$ cat config.mk
export PLATFORM = asap7
export DESIGN_NAME = div_iter_ctrl
export DESIGN_NICKNAME = d
export VERILOG_FILES = /design/src/rtl/div_iter_ctrl_pkg.sv /design/src/rtl/div_iter_ctrl.sv
export SDC_FILE = /design/constraint.sdc
export NUM_CORES = 1
export LEC_CHECK = 0
export BUFFER_PORTS_ARGS = -buffer_cell BUFx2_ASAP7_75t_R
export CORE_AREA = 1 1 5.1 5.3
export CORNER = TC
export CTS_CLUSTER_DIAMETER = 10
export DETAILED_ROUTE_END_ITERATION = 6
export DIE_AREA = 0 0 6.1 6.3
export HOLD_SLACK_MARGIN = 12.0
export SLEW_MARGIN = 0
export SYNTH_ARGS = -nofsm -noshare
export SYNTH_HDL_FRONTEND = slang
export SYNTH_SLANG_ARGS = --single-unit
$ cat constraint.sdc
# times in ps, capacitances in fF
create_clock -name clk -period 236 [get_ports clk]
set_input_delay 23.6 -clock clk [delete_from_list [all_inputs] [get_ports clk]]
set_output_delay 23.6 -clock clk [all_outputs]
set_load 2 [all_outputs]
$ cat src/rtl/div_iter_ctrl_pkg.sv
// Shared types and default sizing for the iterative divider control sequencer.
package div_ctrl_pkg;

  localparam int DIV_ITER_W = 8;
  localparam int DIV_N_ITER = 32;

  typedef enum logic [2:0] {
    IDLE = 3'd0,
    INIT = 3'd1,
    RUN  = 3'd2,
    FIX  = 3'd3,
    DONE = 3'd4
  } div_state_e;

endpackage

$ cat src/rtl/div_iter_ctrl.sv
// Control sequencer for the iterative divider: drives the external down counter and datapath strobes.
// Optional abort support is enabled by defining DIV_ITER_CTRL_ABORT_EN.
module div_iter_ctrl
  import div_ctrl_pkg::*;
#(
  parameter int ITER_W = DIV_ITER_W,
  parameter int N_ITER = DIV_N_ITER
) (
  input  logic              clk,
  input  logic              rst,
  input  logic              start_i,
  input  logic              div_by_zero_i,
  input  logic [ITER_W-1:0] cnt_q_i,
`ifdef DIV_ITER_CTRL_ABORT_EN
  input  logic              abort_i,
  output logic              aborted_o,
`endif
  output logic              cnt_ld_o,
  output logic [ITER_W-1:0] cnt_ld_data_o,
  output logic              cnt_en_o,
  output logic              dp_init_o,
  output logic              dp_step_o,
  output logic              dp_fix_o,
  output logic              ready_o,
  output logic              busy_o,
  output logic              done_o,
  output logic              dz_o,
  output div_state_e        state_o
);

  if (N_ITER < 1 || N_ITER > (2 ** ITER_W) - 1) begin : g_bad_n_iter
    $error("div_iter_ctrl: N_ITER must be in 1 .. 2**ITER_W-1");
  end

  // Handshake: a division is accepted in the cycle where ready_o && start_i;
  // done_o is a single-cycle pulse, start_i outside IDLE is dropped, not queued.

  div_state_e state_q, state_d;
  logic       dz_q;
  logic       abort;

`ifdef DIV_ITER_CTRL_ABORT_EN
  logic aborted_q;
  assign abort     = abort_i && (state_q == INIT || state_q == RUN || state_q == FIX);
  assign aborted_o = aborted_q;
`else
  assign abort = 1'b0;
`endif

  always_comb begin
    state_d   = state_q;
    cnt_ld_o  = 1'b0;
    cnt_en_o  = 1'b0;
    dp_init_o = 1'b0;
    dp_step_o = 1'b0;
    dp_fix_o  = 1'b0;
    case (state_q)
      IDLE: begin
        if (start_i) begin
          cnt_ld_o  = 1'b1;
          dp_init_o = 1'b1;
          state_d   = INIT;
        end
      end
      INIT: state_d = div_by_zero_i ? DONE : RUN;
      RUN: begin
        // A zero count here means the counter lost sync; leave without stepping.
        if (cnt_q_i != '0) begin
          dp_step_o = 1'b1;
          cnt_en_o  = 1'b1;
        end
        if (cnt_q_i <= ITER_W'(1)) state_d = FIX;
      end
      FIX: begin
        dp_fix_o = 1'b1;
        state_d  = DONE;
      end
      DONE:    state_d = IDLE;
      default: state_d = IDLE;
    endcase
    if (abort) begin
      state_d   = IDLE;
      cnt_en_o  = 1'b0;
      dp_step_o = 1'b0;
      dp_fix_o  = 1'b0;
    end
  end

  always_ff @(posedge clk) begin
    if (rst) begin
      state_q <= IDLE;
      dz_q    <= 1'b0;
    end else begin
      state_q <= state_d;
      if (state_q == IDLE && start_i) dz_q <= 1'b0;
      else if (state_q == INIT && div_by_zero_i && !abort) dz_q <= 1'b1;
    end
  end

`ifdef DIV_ITER_CTRL_ABORT_EN
  always_ff @(posedge clk) begin
    if (rst) aborted_q <= 1'b0;
    else     aborted_q <= abort;
  end
`endif

  assign cnt_ld_data_o = ITER_W'(N_ITER);
  assign ready_o       = (state_q == IDLE);
  assign busy_o        = (state_q != IDLE);
  assign done_o        = (state_q == DONE);
  assign dz_o          = dz_q;
  assign state_o       = state_q;

endmodule

Word level (Yosys, flattened, before mapping)
Index checks and enable logic that the tools add are counted.

storage, ports and cells
  register bits after elaboration = 4
  input port bits = 12
  word-level logic and storage cells = 25

operators by class
  eq/ne operators = 6
  muxes and demuxes = 9
  reduce and logical (&&, ||, !) cells = 7
  order comparisons = 1

operators with widths
  cell                                                                    count
  3-bit case mux with 4 select lines                                      1
  3-bit two-way mux                                                       3
  8-bit by 1-bit <= comparator with 1-bit output (second input constant)  1
  8-bit nonzero test                                                      1
  3-bit by 2-bit equality test with 1-bit output (second input constant)  2
  1-bit two-way mux                                                       5
  2-bit != test (second input constant)                                   2
  3-bit by 1-bit equality test with 1-bit output (second input constant)  1
  3-bit equality test (second input constant)                             1
  3-bit logical NOT                                                       1
  3-bit nonzero test                                                      1
  1-bit logical AND                                                       2
  2-bit AND reduction                                                     1
  2-bit OR reduction                                                      1

Logic depth before layout (Yosys ltp)
Gate-level depths: netlist of run 1.

  word-level depth = 3
  gate-level depth with buffers = 4
  mapped depth without buffers = 3

Worst setup path before layout of run 1
Ideal clock, no wire load.

  path kind = register to output
  from = register state_q[0], in the netlist state_o[0]
  to = output port dp_init_o
  data required time = 212.4 ps
  stages on the path, launching flop included = 5
  arrival time = 163.5 ps
  slack = 48.9 ps
  cell sequence = DFFHQNx1 -> AND3x1 -> BUFx3 -> AND2x4 -> BUFx2

on the way
  cells in the longest elaborated chain, start to end = 2

ends and longest elaborated chain
  what                    RTL line             source
  start, declared         div_iter_ctrl.sv:38  div_state_e state_q, state_d;
  start signal, assigned  div_iter_ctrl.sv:94  state_q <= state_d;
  3-bit logical NOT       --
  via ready_o             div_iter_ctrl.sv:24  output logic ready_o,
  1-bit two-way mux       div_iter_ctrl.sv:57  case (state_q)
  end, declared           div_iter_ctrl.sv:21  output logic dp_init_o,

The timed path passes the listed nets, and every way through them passes these cells.

Worst setup path in the final report of run 1
  from = register state_q[0], in the netlist state_o[0]
  to = output port cnt_ld_o

on the way
  cells in the longest elaborated chain, start to end = 2

ends and longest elaborated chain
  what               RTL line             source
  3-bit logical NOT  div_iter_ctrl.sv:57
  1-bit two-way mux  div_iter_ctrl.sv:57
  end, declared      div_iter_ctrl.sv:18  output logic cnt_ld_o,

Every way passes these cells.

==> key figures, run 1 <==
Die
  – I/O pins: 32
  – Die Y: 6.30 um
  – Initial core utilization: 0.262
  – Core area: 16.4 um^2
  – Die X-Extent: 6.10 um
  – Die area: 38.4 um^2
  – Site row count: 15

Placement
  – GP Congestion: 0.497
  – Placed cell count: 90
  – HPWL Detailed: 91.3 um
  – PortBufs: 23

Worst setup path
  – Reg2Reg Depth: 3
  – Worst Setup SP: state_o[0]
  – R2r endpoint: state_o[0]
  – Slowest-stage cell, CP: DFFHQNx1
  – FF-to-FF Start: state_o[1]
  – Critical Path Start Type: flop
  – Internal reg-to-reg setup slack: 66 ps
  – Crit-path max cell delay: 72 ps
  – CP Class: flop to output pin
  – Critical path cell sequence: AND3x1 -> AND2x4 -> BUFx2
  – Required time of the worst setup path: 212 ps
  – Arr. time, crit path: 193 ps
  – CP Max Fanout: 7
  – CP endpoint: cnt_ld_o
  – Critical path endpoint category: output pin

Power
  – Tot Pwr: 0.0621 mW
  – Sw frac: 0.301
  – Sequential Power Share: 0.372
  – Static leakage: 5.22 nW
  – P_sw: 0.0187 mW
  – Peak supply drop: 2.15 mV
  – Clk pwr share: 0.327
  – Pwr Density: 9430 nW/um^2
  – Internal power: 0.0434 mW
  – Combinational power share: 0.301

STA
  – Final hold vios: 0
  – Max Fclk: 4620 MHz
  – Slew @ Worst Pin: 58.6 ps
  – Final hold slack: 15.3 ps
  – Setup_tns: 0 ps
  – Tmin final: 216 ps
  – Final Skew: 1.71 ps
  – Relative slew slack: 0.817
  – Final slew viol count: 0
  – Tcrit/Tclk final: 0.916
  – RSZ-0062 raised after global routing: false
  – Final setup fails: 0

Finish
  – Layout area overhead: 53.2%
  – NumNets Final: 78
  – # diodes: 0
  – Layout Cells excl Fill: 94
  – Share of post-route cells with drive strength above 1: 0.531
  – Finished Core Util: 0.402

Clock network
  – CTS tree: done
  – CTS buffer count: 3
  – CTS Buffer Depth: 2
  – Root Buffer: BUFx2
  – Clock tree sinks: 4
  – Clock network latency to the later pin of the worst-skew pair: 34 ps
  – Htree depth: 1
  – Worst-path clk slew: 10 ps

Routing
  – Antenna viol nets, final: 0
  – Final WL: 107 um
  – DR vias/cell: 4.37
  – Vias: 411
  – DRT Pass-1 Iters: 1
  – DR iter-0 viols: 0
  – Post-route DRC: 0
  – Wirelength per Cell: 1.14 um

Yosys
  – Post-synthesis instance total: 42
  – Yosys reg bits: 4
  – Syn_area_per_cell: 0.102 um^2
  – Synth Warn #: 1
  – Ys async rst share: 0
  – Register area share after synthesis: 0.271
  – Mapped Area: 4.30 um^2
  – Synth Flop Type: DFFHQNx1
  – Post-synth cell types: 18

GRT
  – Largest net degree at the start of global routing: 8
  – GR Overflow Total: 0
  – Gr usage total: 0.0364
  – First-pass GRT wire length: 168 um
  – Number of global-route vias before repair: 438

Min path
  – Worst hold path type: primary input to flop

Flow run
  – Maximum capacitance violations: 0

Run status
  – Status: finished clean
==> per-stage QoR <==
step           cell area, um^2  setup slack, ps
2_1_floorplan             4.56             48.9
3_3_place_gp              6.30             39.7
3_5_place_dp              6.30             39.6
4_1_cts                   6.59             18.8
5_1_grt                   6.59             12.0
6_report                  6.59             19.7
==> cells by family (layout without fill, tap and decap cells) <==
| group | Yosys count | in the layout | synth area share |
|---|---|---|---|
| compound gates | 4 | 4 | 0.125 |
| other cells | 2 | 8 | 0.0203 |
| flops | 4 | 4 | 0.271 |
| simple gates | 13 | 13 | 0.305 |
| buf+inv | 19 | 35 | 0.278 |
==> Yosys cell counts, types with 2 or more instances <==
cell	n	area share
INVx2	2	0.027
AND3x1	5	0.10
DFFHQNx1	4	0.27
BUFx2	10	0.17
INVx1	6	0.061
OR4x1	3	0.071
==> cell type report <==
cell class / count / area (um^2)
Sequential cell: 4 / 1.17
Tie cell: 8 / 0.350
Timing Repair Buffer: 24 / 1.75
Multi-Input combinational cell: 17 / 1.85
Fill cell: 99 / 9.81
Clock buffer: 3 / 0.219
Tap cell: 30 / 0.875
Inverter: 8 / 0.379
==> cell usage in the layout, fill, tap and decap left out, drive strengths merged, types with 2 or more instances in the layout <==
cell	instances
TIELO	7
AND2	2
DFFHQN	4
BUF	27
AND3	5
OR4	3
AND4	2
INV	8
==> metal layers <==
| metal | vias up | track usage | wire, um |
|---|---|---|---|
| M6 | 0 | 0 | 0 |
| M1 | 167 | - | - |
| M2 | 190 | 0.0625 | 37 |
| M5 | 0 | 0.0294 | 9 |
| M4 | 14 | 0.0470 | 24 |
| M3 | 40 | 0.0488 | 36 |
| M7 | - | 0 | 0 |
==> critical path, delay by kind of cell, from the launching register on <==
family / cells / cell delay, ps
flip-flops: 1 / 72
AND/OR/NAND/NOR: 2 / 66
buffers and inverters: 1 / 21
==> sequential cells by signal, indices dropped and copies added (netlist names) <==
name and flops:
state_o 3, dz_o 1
==> power by group through the flow <==
stage | clock, mW | sequential, mW | combinational (mW)
6_report | 0.0203 | 0.0231 | 0.0187
3_3_place_gp | 0 | 0.0235 | 0.0184
2_1_floorplan | 0 | 0.0233 | 0.0141
5_1_grt | 0.0222 | 0.0232 | 0.0197
3_5_place_dp | 0 | 0.0235 | 0.0184
4_1_cts | 0.0206 | 0.0231 | 0.0188
==> worst min-delay path by stage <==
| stage | from | endpoint | slack [ps] | depth (start not counted) |
|---|---|---|---|---|
| after floorplan | rst | dz_o | 19 | 1 |
| after global placement | rst | dz_o | 39 | 2 |
| after detailed placement | rst | dz_o | 38 | 2 |
| after CTS | div_by_zero_i | state_o[2] | 15 | 2 |
| after global routing | div_by_zero_i | state_o[2] | 14 | 2 |
| final | div_by_zero_i | state_o[2] | 15 | 2 |
==> what timing repair did <==
action,4_1_cts,5_1_grt
setup buffers,0,0
hold buffers,1,0
endpoints found under the setup margin,0,0
endpoints found under the hold margin,1,0
resized for setup,0,0
Power figures use the tool's default switching activity.
==> run 2, diff against run 1 <==
- ABC_AREA: not set -> 1
==> run 2 against run 1 <==
  * Non-clock buffer count unchanged
  * Critical path type unchanged
  * Cell area increased by 8.4%
  * Largest cell class unchanged
  * Sequential cell count unchanged
  * Maximum frequency decreased by 4.1%
  * Clock power increased by 6%
  * Synthesized cell count increased by 17%
  * Worst setup slack got worse by 9.2 ps
  * Highest routed layer unchanged
  * Utilization increased by 3.4 points
==> key figures, run 2 <==
Die
  – Initial core utilization: 0.298
  – Die Y: 6.30 um
  – Site row count: 15
  – Die area: 38.4 um^2
  – Die X-Extent: 6.10 um
  – Core area: 16.4 um^2
  – I/O pins: 32

Clock network
  – Htree depth: 1
  – CTS buffer count: 3
  – Clock tree sinks: 4
  – Worst-path clk slew: 10 ps
  – CTS tree: done
  – Clock network latency to the later pin of the worst-skew pair: 35 ps
  – Root Buffer: BUFx2
  – Total setup buffers inserted after CTS: 0
  – CTS Hold Buffers Added: 1
  – CTS Buffer Depth: 2
  – Post_cts resized: 0

Yosys
  – Post-synthesis instance total: 49
  – Syn_area_per_cell: 0.0997 um^2
  – Simple-gate share of the synthesized area: 0.358
  – Synth Warn #: 1
  – Ys async rst share: 0
  – Post-synth cell types: 23
  – Compound-Gate Fraction of Synth Area: 0.113
  – Post-synthesis xor/xnor area fraction: 0
  – Yosys top cell by area: DFFHQNx1
  – Largest family of logic cells by synthesized area: simple AND/OR/NAND/NOR gates
  – Register area share after synthesis: 0.239
  – Adder-cell area share of the yosys netlist: 0
  – Yosys reg bits: 4
  – Synth Flop Type: DFFHQNx1
  – Mapped Area: 4.88 um^2
  – Most common cell in the netlist: BUFx2
  – Synth top area share: 0.239
  – Synth top area cells: DFFHQNx1 (24%), BUFx2 (15%), NOR2x1 (9.0%)
  – Synth cell count leaders: BUFx2 (10), INVx1 (6), NOR2x1 (5), DFFHQNx1 (4), NAND2x1 (3)

STA
  – Fin worst setup slack: 10.5 ps
  – Setup_tns: 0 ps
  – Final Skew: 1.90 ps
  – Final slew viol count: 0
  – Final hold vios: 0
  – Slew @ Worst Pin: 51.3 ps
  – RSZ-0062 raised after global routing: false
  – Max Fclk: 4430 MHz
  – Relative slew slack: 0.840
  – Tcrit/Tclk final: 0.955
  – Final setup fails: 0
  – Tmin final: 225 ps

Routing
  – Wirelength per Cell: 1.03 um
  – DRT Pass-1 Iters: 2
  – Antenna viol nets, final: 0
  – DR vias/cell: 4.21
  – Post-route DRC: 0
  – Final WL: 104 um
  – DR iter-0 viols: 6
  – Vias: 425

Power
  – Static leakage: 5.63 nW
  – Tot Pwr: 0.0838 mW
  – Pwr Density: 11,700 nW/um^2
  – Peak supply drop: 2.72 mV

Placement
  – Post-placement cell area: 6.85 um^2
  – PortBufs: 23
  – HPWL Detailed: 93.2 um
  – GP Congestion: 0.475
  – Place WS: 48.3 ps

Worst setup path
  – Crit-path max cell delay: 68 ps
  – Slowest-stage cell, CP: DFFHQNx1
  – Critical path cell sequence: INVx4 -> OR3x2 -> AOI21x1 -> BUFx2
  – Critical Path Start Type: flop
  – CP Class: flop to output pin
  – CP Max Fanout: 5
  – Critical path endpoint category: output pin
  – Required time of the worst setup path: 212 ps
  – Arr. time, crit path: 202 ps

Finish
  – Filler cells: 113
  – Largest register FFs: 3
  – Most frequent cells in the layout: BUFx2 (27), TIELOx1 (7), INVx1 (6)
  – # diodes: 0
  – Most common cell after layout, fill and taps aside: BUFx2
  – Fin area: 7.14 um^2
  – Share of post-route cells with drive strength above 1: 0.521
  – NumNets Final: 85
  – Layout area overhead: 46.3%

GRT
  – Largest net degree at the start of global routing: 6
  – Number of global-route vias before repair: 438
  – First-pass GRT wire length: 162 um
  – Gr usage total: 0.0367
  – GR Overflow Total: 0

Run status
  – Status: finished clean

Flow run
  – Maximum capacitance violations: 0

Min path
  – Worst hold path type: primary input to flop
-- run 2: cell count changes after synthesis, sizes merged, moves of 2 or more --
cell,delta
NAND2,+3
NOR2,+7
OR4,-2
AND3,-2
OR3,+2
AOI21,+2
-- run 2: final timing paths --
check | start | end | slack [ps] | cells past startpoint
setup / recovery | state_o[2] | cnt_en_o | 11 | 4
hold / removal | div_by_zero_i | state_o[1] | 18 | 3
setup reg to reg | state_o[2] | state_o[0] | 74 | 4
hold reg to reg | dz_o | dz_o | 69 | 3
-- run 2: cell families after synthesis --
| kind of cell | after synthesis |
|---|---|
| DFF | 4 |
| buffers and inverters | 20 |
| other | 2 |
| and+or+nand+nor | 18 |
| AOI/OAI and AO/OA | 5 |
-- run 2: metrics by stage --
stage               std cells  hold slack (ps)  utilization
floorplan                  55             18.3            -
global placement           97             41.5        0.418
detailed placement         97             41.6        0.418
CTS                       101             18.0        0.436
global route              101             18.1        0.436
finish                    101             18.2        0.436
-- run 2: metal layers --
layer / part of all wire / vias up / wire length [um] / track usage
M7: 0 / - / 0 / 0
M6: 0 / 0 / 0 / 0
M5: 0.11 / 0 / 11 / 0.0294
M4: 0.22 / 19 / 23 / 0.0596
M3: 0.39 / 39 / 41 / 0.0537
M2: 0.27 / 192 / 28 / 0.0471
M1: - / 175 / - / -
-- run 2: critical path, delay by kind of cell (launching register included) --
family,cells,cell delay [ps]
AO/OA/AOI/OAI,1,17
buffers and inverters,2,38
flip-flops,1,68
AND/OR/NAND/NOR,1,43
-- run 2: cell type report --
| cell class | instances | area [um^2] | area share |
|---|---|---|---|
| multi-input cells | 23 | 2.30 | 0.322 |
| flip-flops and latches | 4 | 1.17 | 0.163 |
| tie cells | 8 | 0.350 | 0.0490 |
| inverters | 9 | 0.481 | 0.0673 |
| well taps | 30 | 0.875 | 0.122 |
| clock buffers | 3 | 0.219 | 0.0306 |
| repair buffers | 24 | 1.75 | 0.245 |
-- run 2: where the power goes --
group | internal (mW) | leakage, nW | total (mW) | switching [mW]
clock network | 0.0128 | 0.205 | 0.0216 | 0.00877
logic | 0.0160 | 4.53 | 0.0360 | 0.0200
registers | 0.0236 | 0.891 | 0.0262 | 0.00256
total | 0.0524 | 5.63 | 0.0838 | 0.0313
==> run 3, diff against run 2 <==
- CELL_PAD_IN_SITES_DETAIL_PLACEMENT: not set -> 0
- CELL_PAD_IN_SITES_GLOBAL_PLACEMENT: not set -> 1
- CORE_AREA: 1 1 5.1 5.3 -> not set
- CORE_UTILIZATION: not set -> 27
- DIE_AREA: 0 0 6.1 6.3 -> not set
- PLACE_DENSITY_LB_ADDON: not set -> 0.1
==> run 3 against run 2 <==
  * Die area grew 1.7%
  * Worst setup slack gained 1.7 ps
  * Clock-buffer cell count is the same
  * Register-to-register slack is essentially flat
  * Combinational power is essentially flat
  * Global-route usage shrank 0.25 points
  * Clock power shrank 3%
  * Routed wire length shrank 5.8%
  * Utilization shrank 1.7 points
  * Clock skew shrank 0.45 ps
  * Critical path type unchanged
  * Critical endpoint unchanged
  * Largest cell class unchanged
==> key figures, run 3 (synthesis gave the netlist of run 2 again) <==
Worst setup path
  – Critical Path Start Type: flop
  – Required time of the worst setup path: 212 ps
  – CP Max Fanout: 5
  – Arr. time, crit path: 200 ps
  – Critical path endpoint category: output pin
  – CP Class: flop to output pin

Finish
  – Filler cells: 115
  – Fin area: 7.14 um^2
  – Layout area overhead: 46.3%
  – NumNets Final: 85
  – Most frequent cells in the layout: BUFx2 (27), TIELOx1 (7), INVx1 (6)
  – Most common cell after layout, fill and taps aside: BUFx2
  – Layout Cells excl Fill: 101
  – Share of post-route cells with drive strength above 1: 0.521
  – # diodes: 0
  – Largest register FFs: 3
  – Finished Core Util: 0.419

STA
  – Final Skew: 1.45 ps
  – Final setup fails: 0
  – Slew @ Worst Pin: 50.2 ps
  – Relative slew slack: 0.843
  – Final slew viol count: 0
  – Final hold vios: 0
  – RSZ-0062 raised after global routing: false
  – Final hold slack: 18.2 ps
  – Max Fclk: 4470 MHz
  – Tmin final: 224 ps
  – Tcrit/Tclk final: 0.948
  – Fin worst setup slack: 12.2 ps
  – Setup_tns: 0 ps

Clock network
  – Clock network latency to the later pin of the worst-skew pair: 35 ps
  – CTS buffer count: 3
  – Post_cts resized: 0
  – CTS Hold Buffers Added: 1
  – Worst-path clk slew: 10 ps
  – Total setup buffers inserted after CTS: 0
  – Clock tree sinks: 4
  – CTS tree: done
  – Htree depth: 1
  – Root Buffer: BUFx2
  – CTS Buffer Depth: 2

Routing
  – WL M2: 23 um
  – Antenna viol nets, final: 0
  – Vias: 415
  – Final WL: 98 um
  – DR iter-0 viols: 0
  – Wirelength per Cell: 0.970 um
  – DRT Pass-1 Iters: 1
  – Routed wl M3: 41 um
  – M4 Routed Length: 18 um
  – Post-route DRC: 0
  – DR vias/cell: 4.11

Placement
  – Placed cell count: 97
  – PortBufs: 23
  – Post-placement cell area: 6.85 um^2
  – Place WS: 48.5 ps
  – GP Congestion: 0.466
  – HPWL Detailed: 92.6 um

Die
  – Die X-Extent: 6.25 um
  – Core area: 17.1 um^2
  – Die Y: 6.25 um
  – Site row count: 15
  – Initial core utilization: 0.286
  – Die area: 39.1 um^2
  – I/O pins: 32

GRT
  – Gr usage total: 0.0342
  – First-pass GRT wire length: 154 um
  – GR Overflow Total: 0
  – Number of global-route vias before repair: 436
  – Largest net degree at the start of global routing: 6

Power
  – Sw frac: 0.369
  – Combinational power share: 0.433
  – Pwr Density: 11,600 nW/um^2
  – Tot Pwr: 0.0832 mW
  – P_sw: 0.0307 mW
  – Peak supply drop: 2.05 mV
  – Sequential Power Share: 0.316
  – Static leakage: 5.63 nW
  – Clk pwr share: 0.251
  – Internal power: 0.0524 mW

Min path
  – Worst hold path type: primary input to flop

Flow run
  – Maximum capacitance violations: 0

Run status
  – Status: finished clean
==> run 3: cell counts in the layout (fill, tap and decap cells not counted) <==
Identical to the previous run, type by type.
==> run 3: cell type report <==
type,count,area (um^2),area share
Tie cell,8,0.350,0.0490
Inverter,9,0.481,0.0673
Timing Repair Buffer,24,1.75,0.245
Multi-Input combinational cell,23,2.30,0.322
Clock buffer,3,0.219,0.0306
Tap cell,30,0.875,0.122
Sequential cell,4,1.17,0.163
==> run 3: power by group through the flow <==
| stage | Combinational (mW) | Clock, mW | Sequential [mW] |
|---|---|---|---|
| finish | 0.0360 | 0.0209 | 0.0262 |
| global route | 0.0381 | 0.0223 | 0.0264 |
| CTS | 0.0366 | 0.0212 | 0.0262 |
| detailed placement | 0.0362 | 0 | 0.0268 |
| global placement | 0.0365 | 0 | 0.0267 |
| floorplan | 0.0289 | 0 | 0.0264 |
==> run 3: worst paths after layout <==
path | startpoint | slack, ps | depth (start not counted) | end
worst max-delay path | state_o[2] | 12 | 4 | cnt_en_o
worst min-delay path | div_by_zero_i | 18 | 3 | state_o[1]
worst max register to register | state_o[2] | 74 | 4 | state_o[0]
worst min register to register | dz_o | 68 | 3 | dz_o
==> run 3: critical path, cell delays in order, from the launching register on <==
cell and delay [ps]:
DFFHQNx1 68, INVx4 14, OR3x2 42, AOI21x1 17, BUFx2 24
==> run 3: per-layer routing <==
layer | track usage | share of wire | vias up
M6 | 0 | 0 | 0
M3 | 0.0562 | 0.42 | 39
M7 | 0 | 0 | -
M4 | 0.0394 | 0.18 | 22
M5 | 0.0273 | 0.15 | 0
M2 | 0.0507 | 0.23 | 179
M1 | - | - | 175
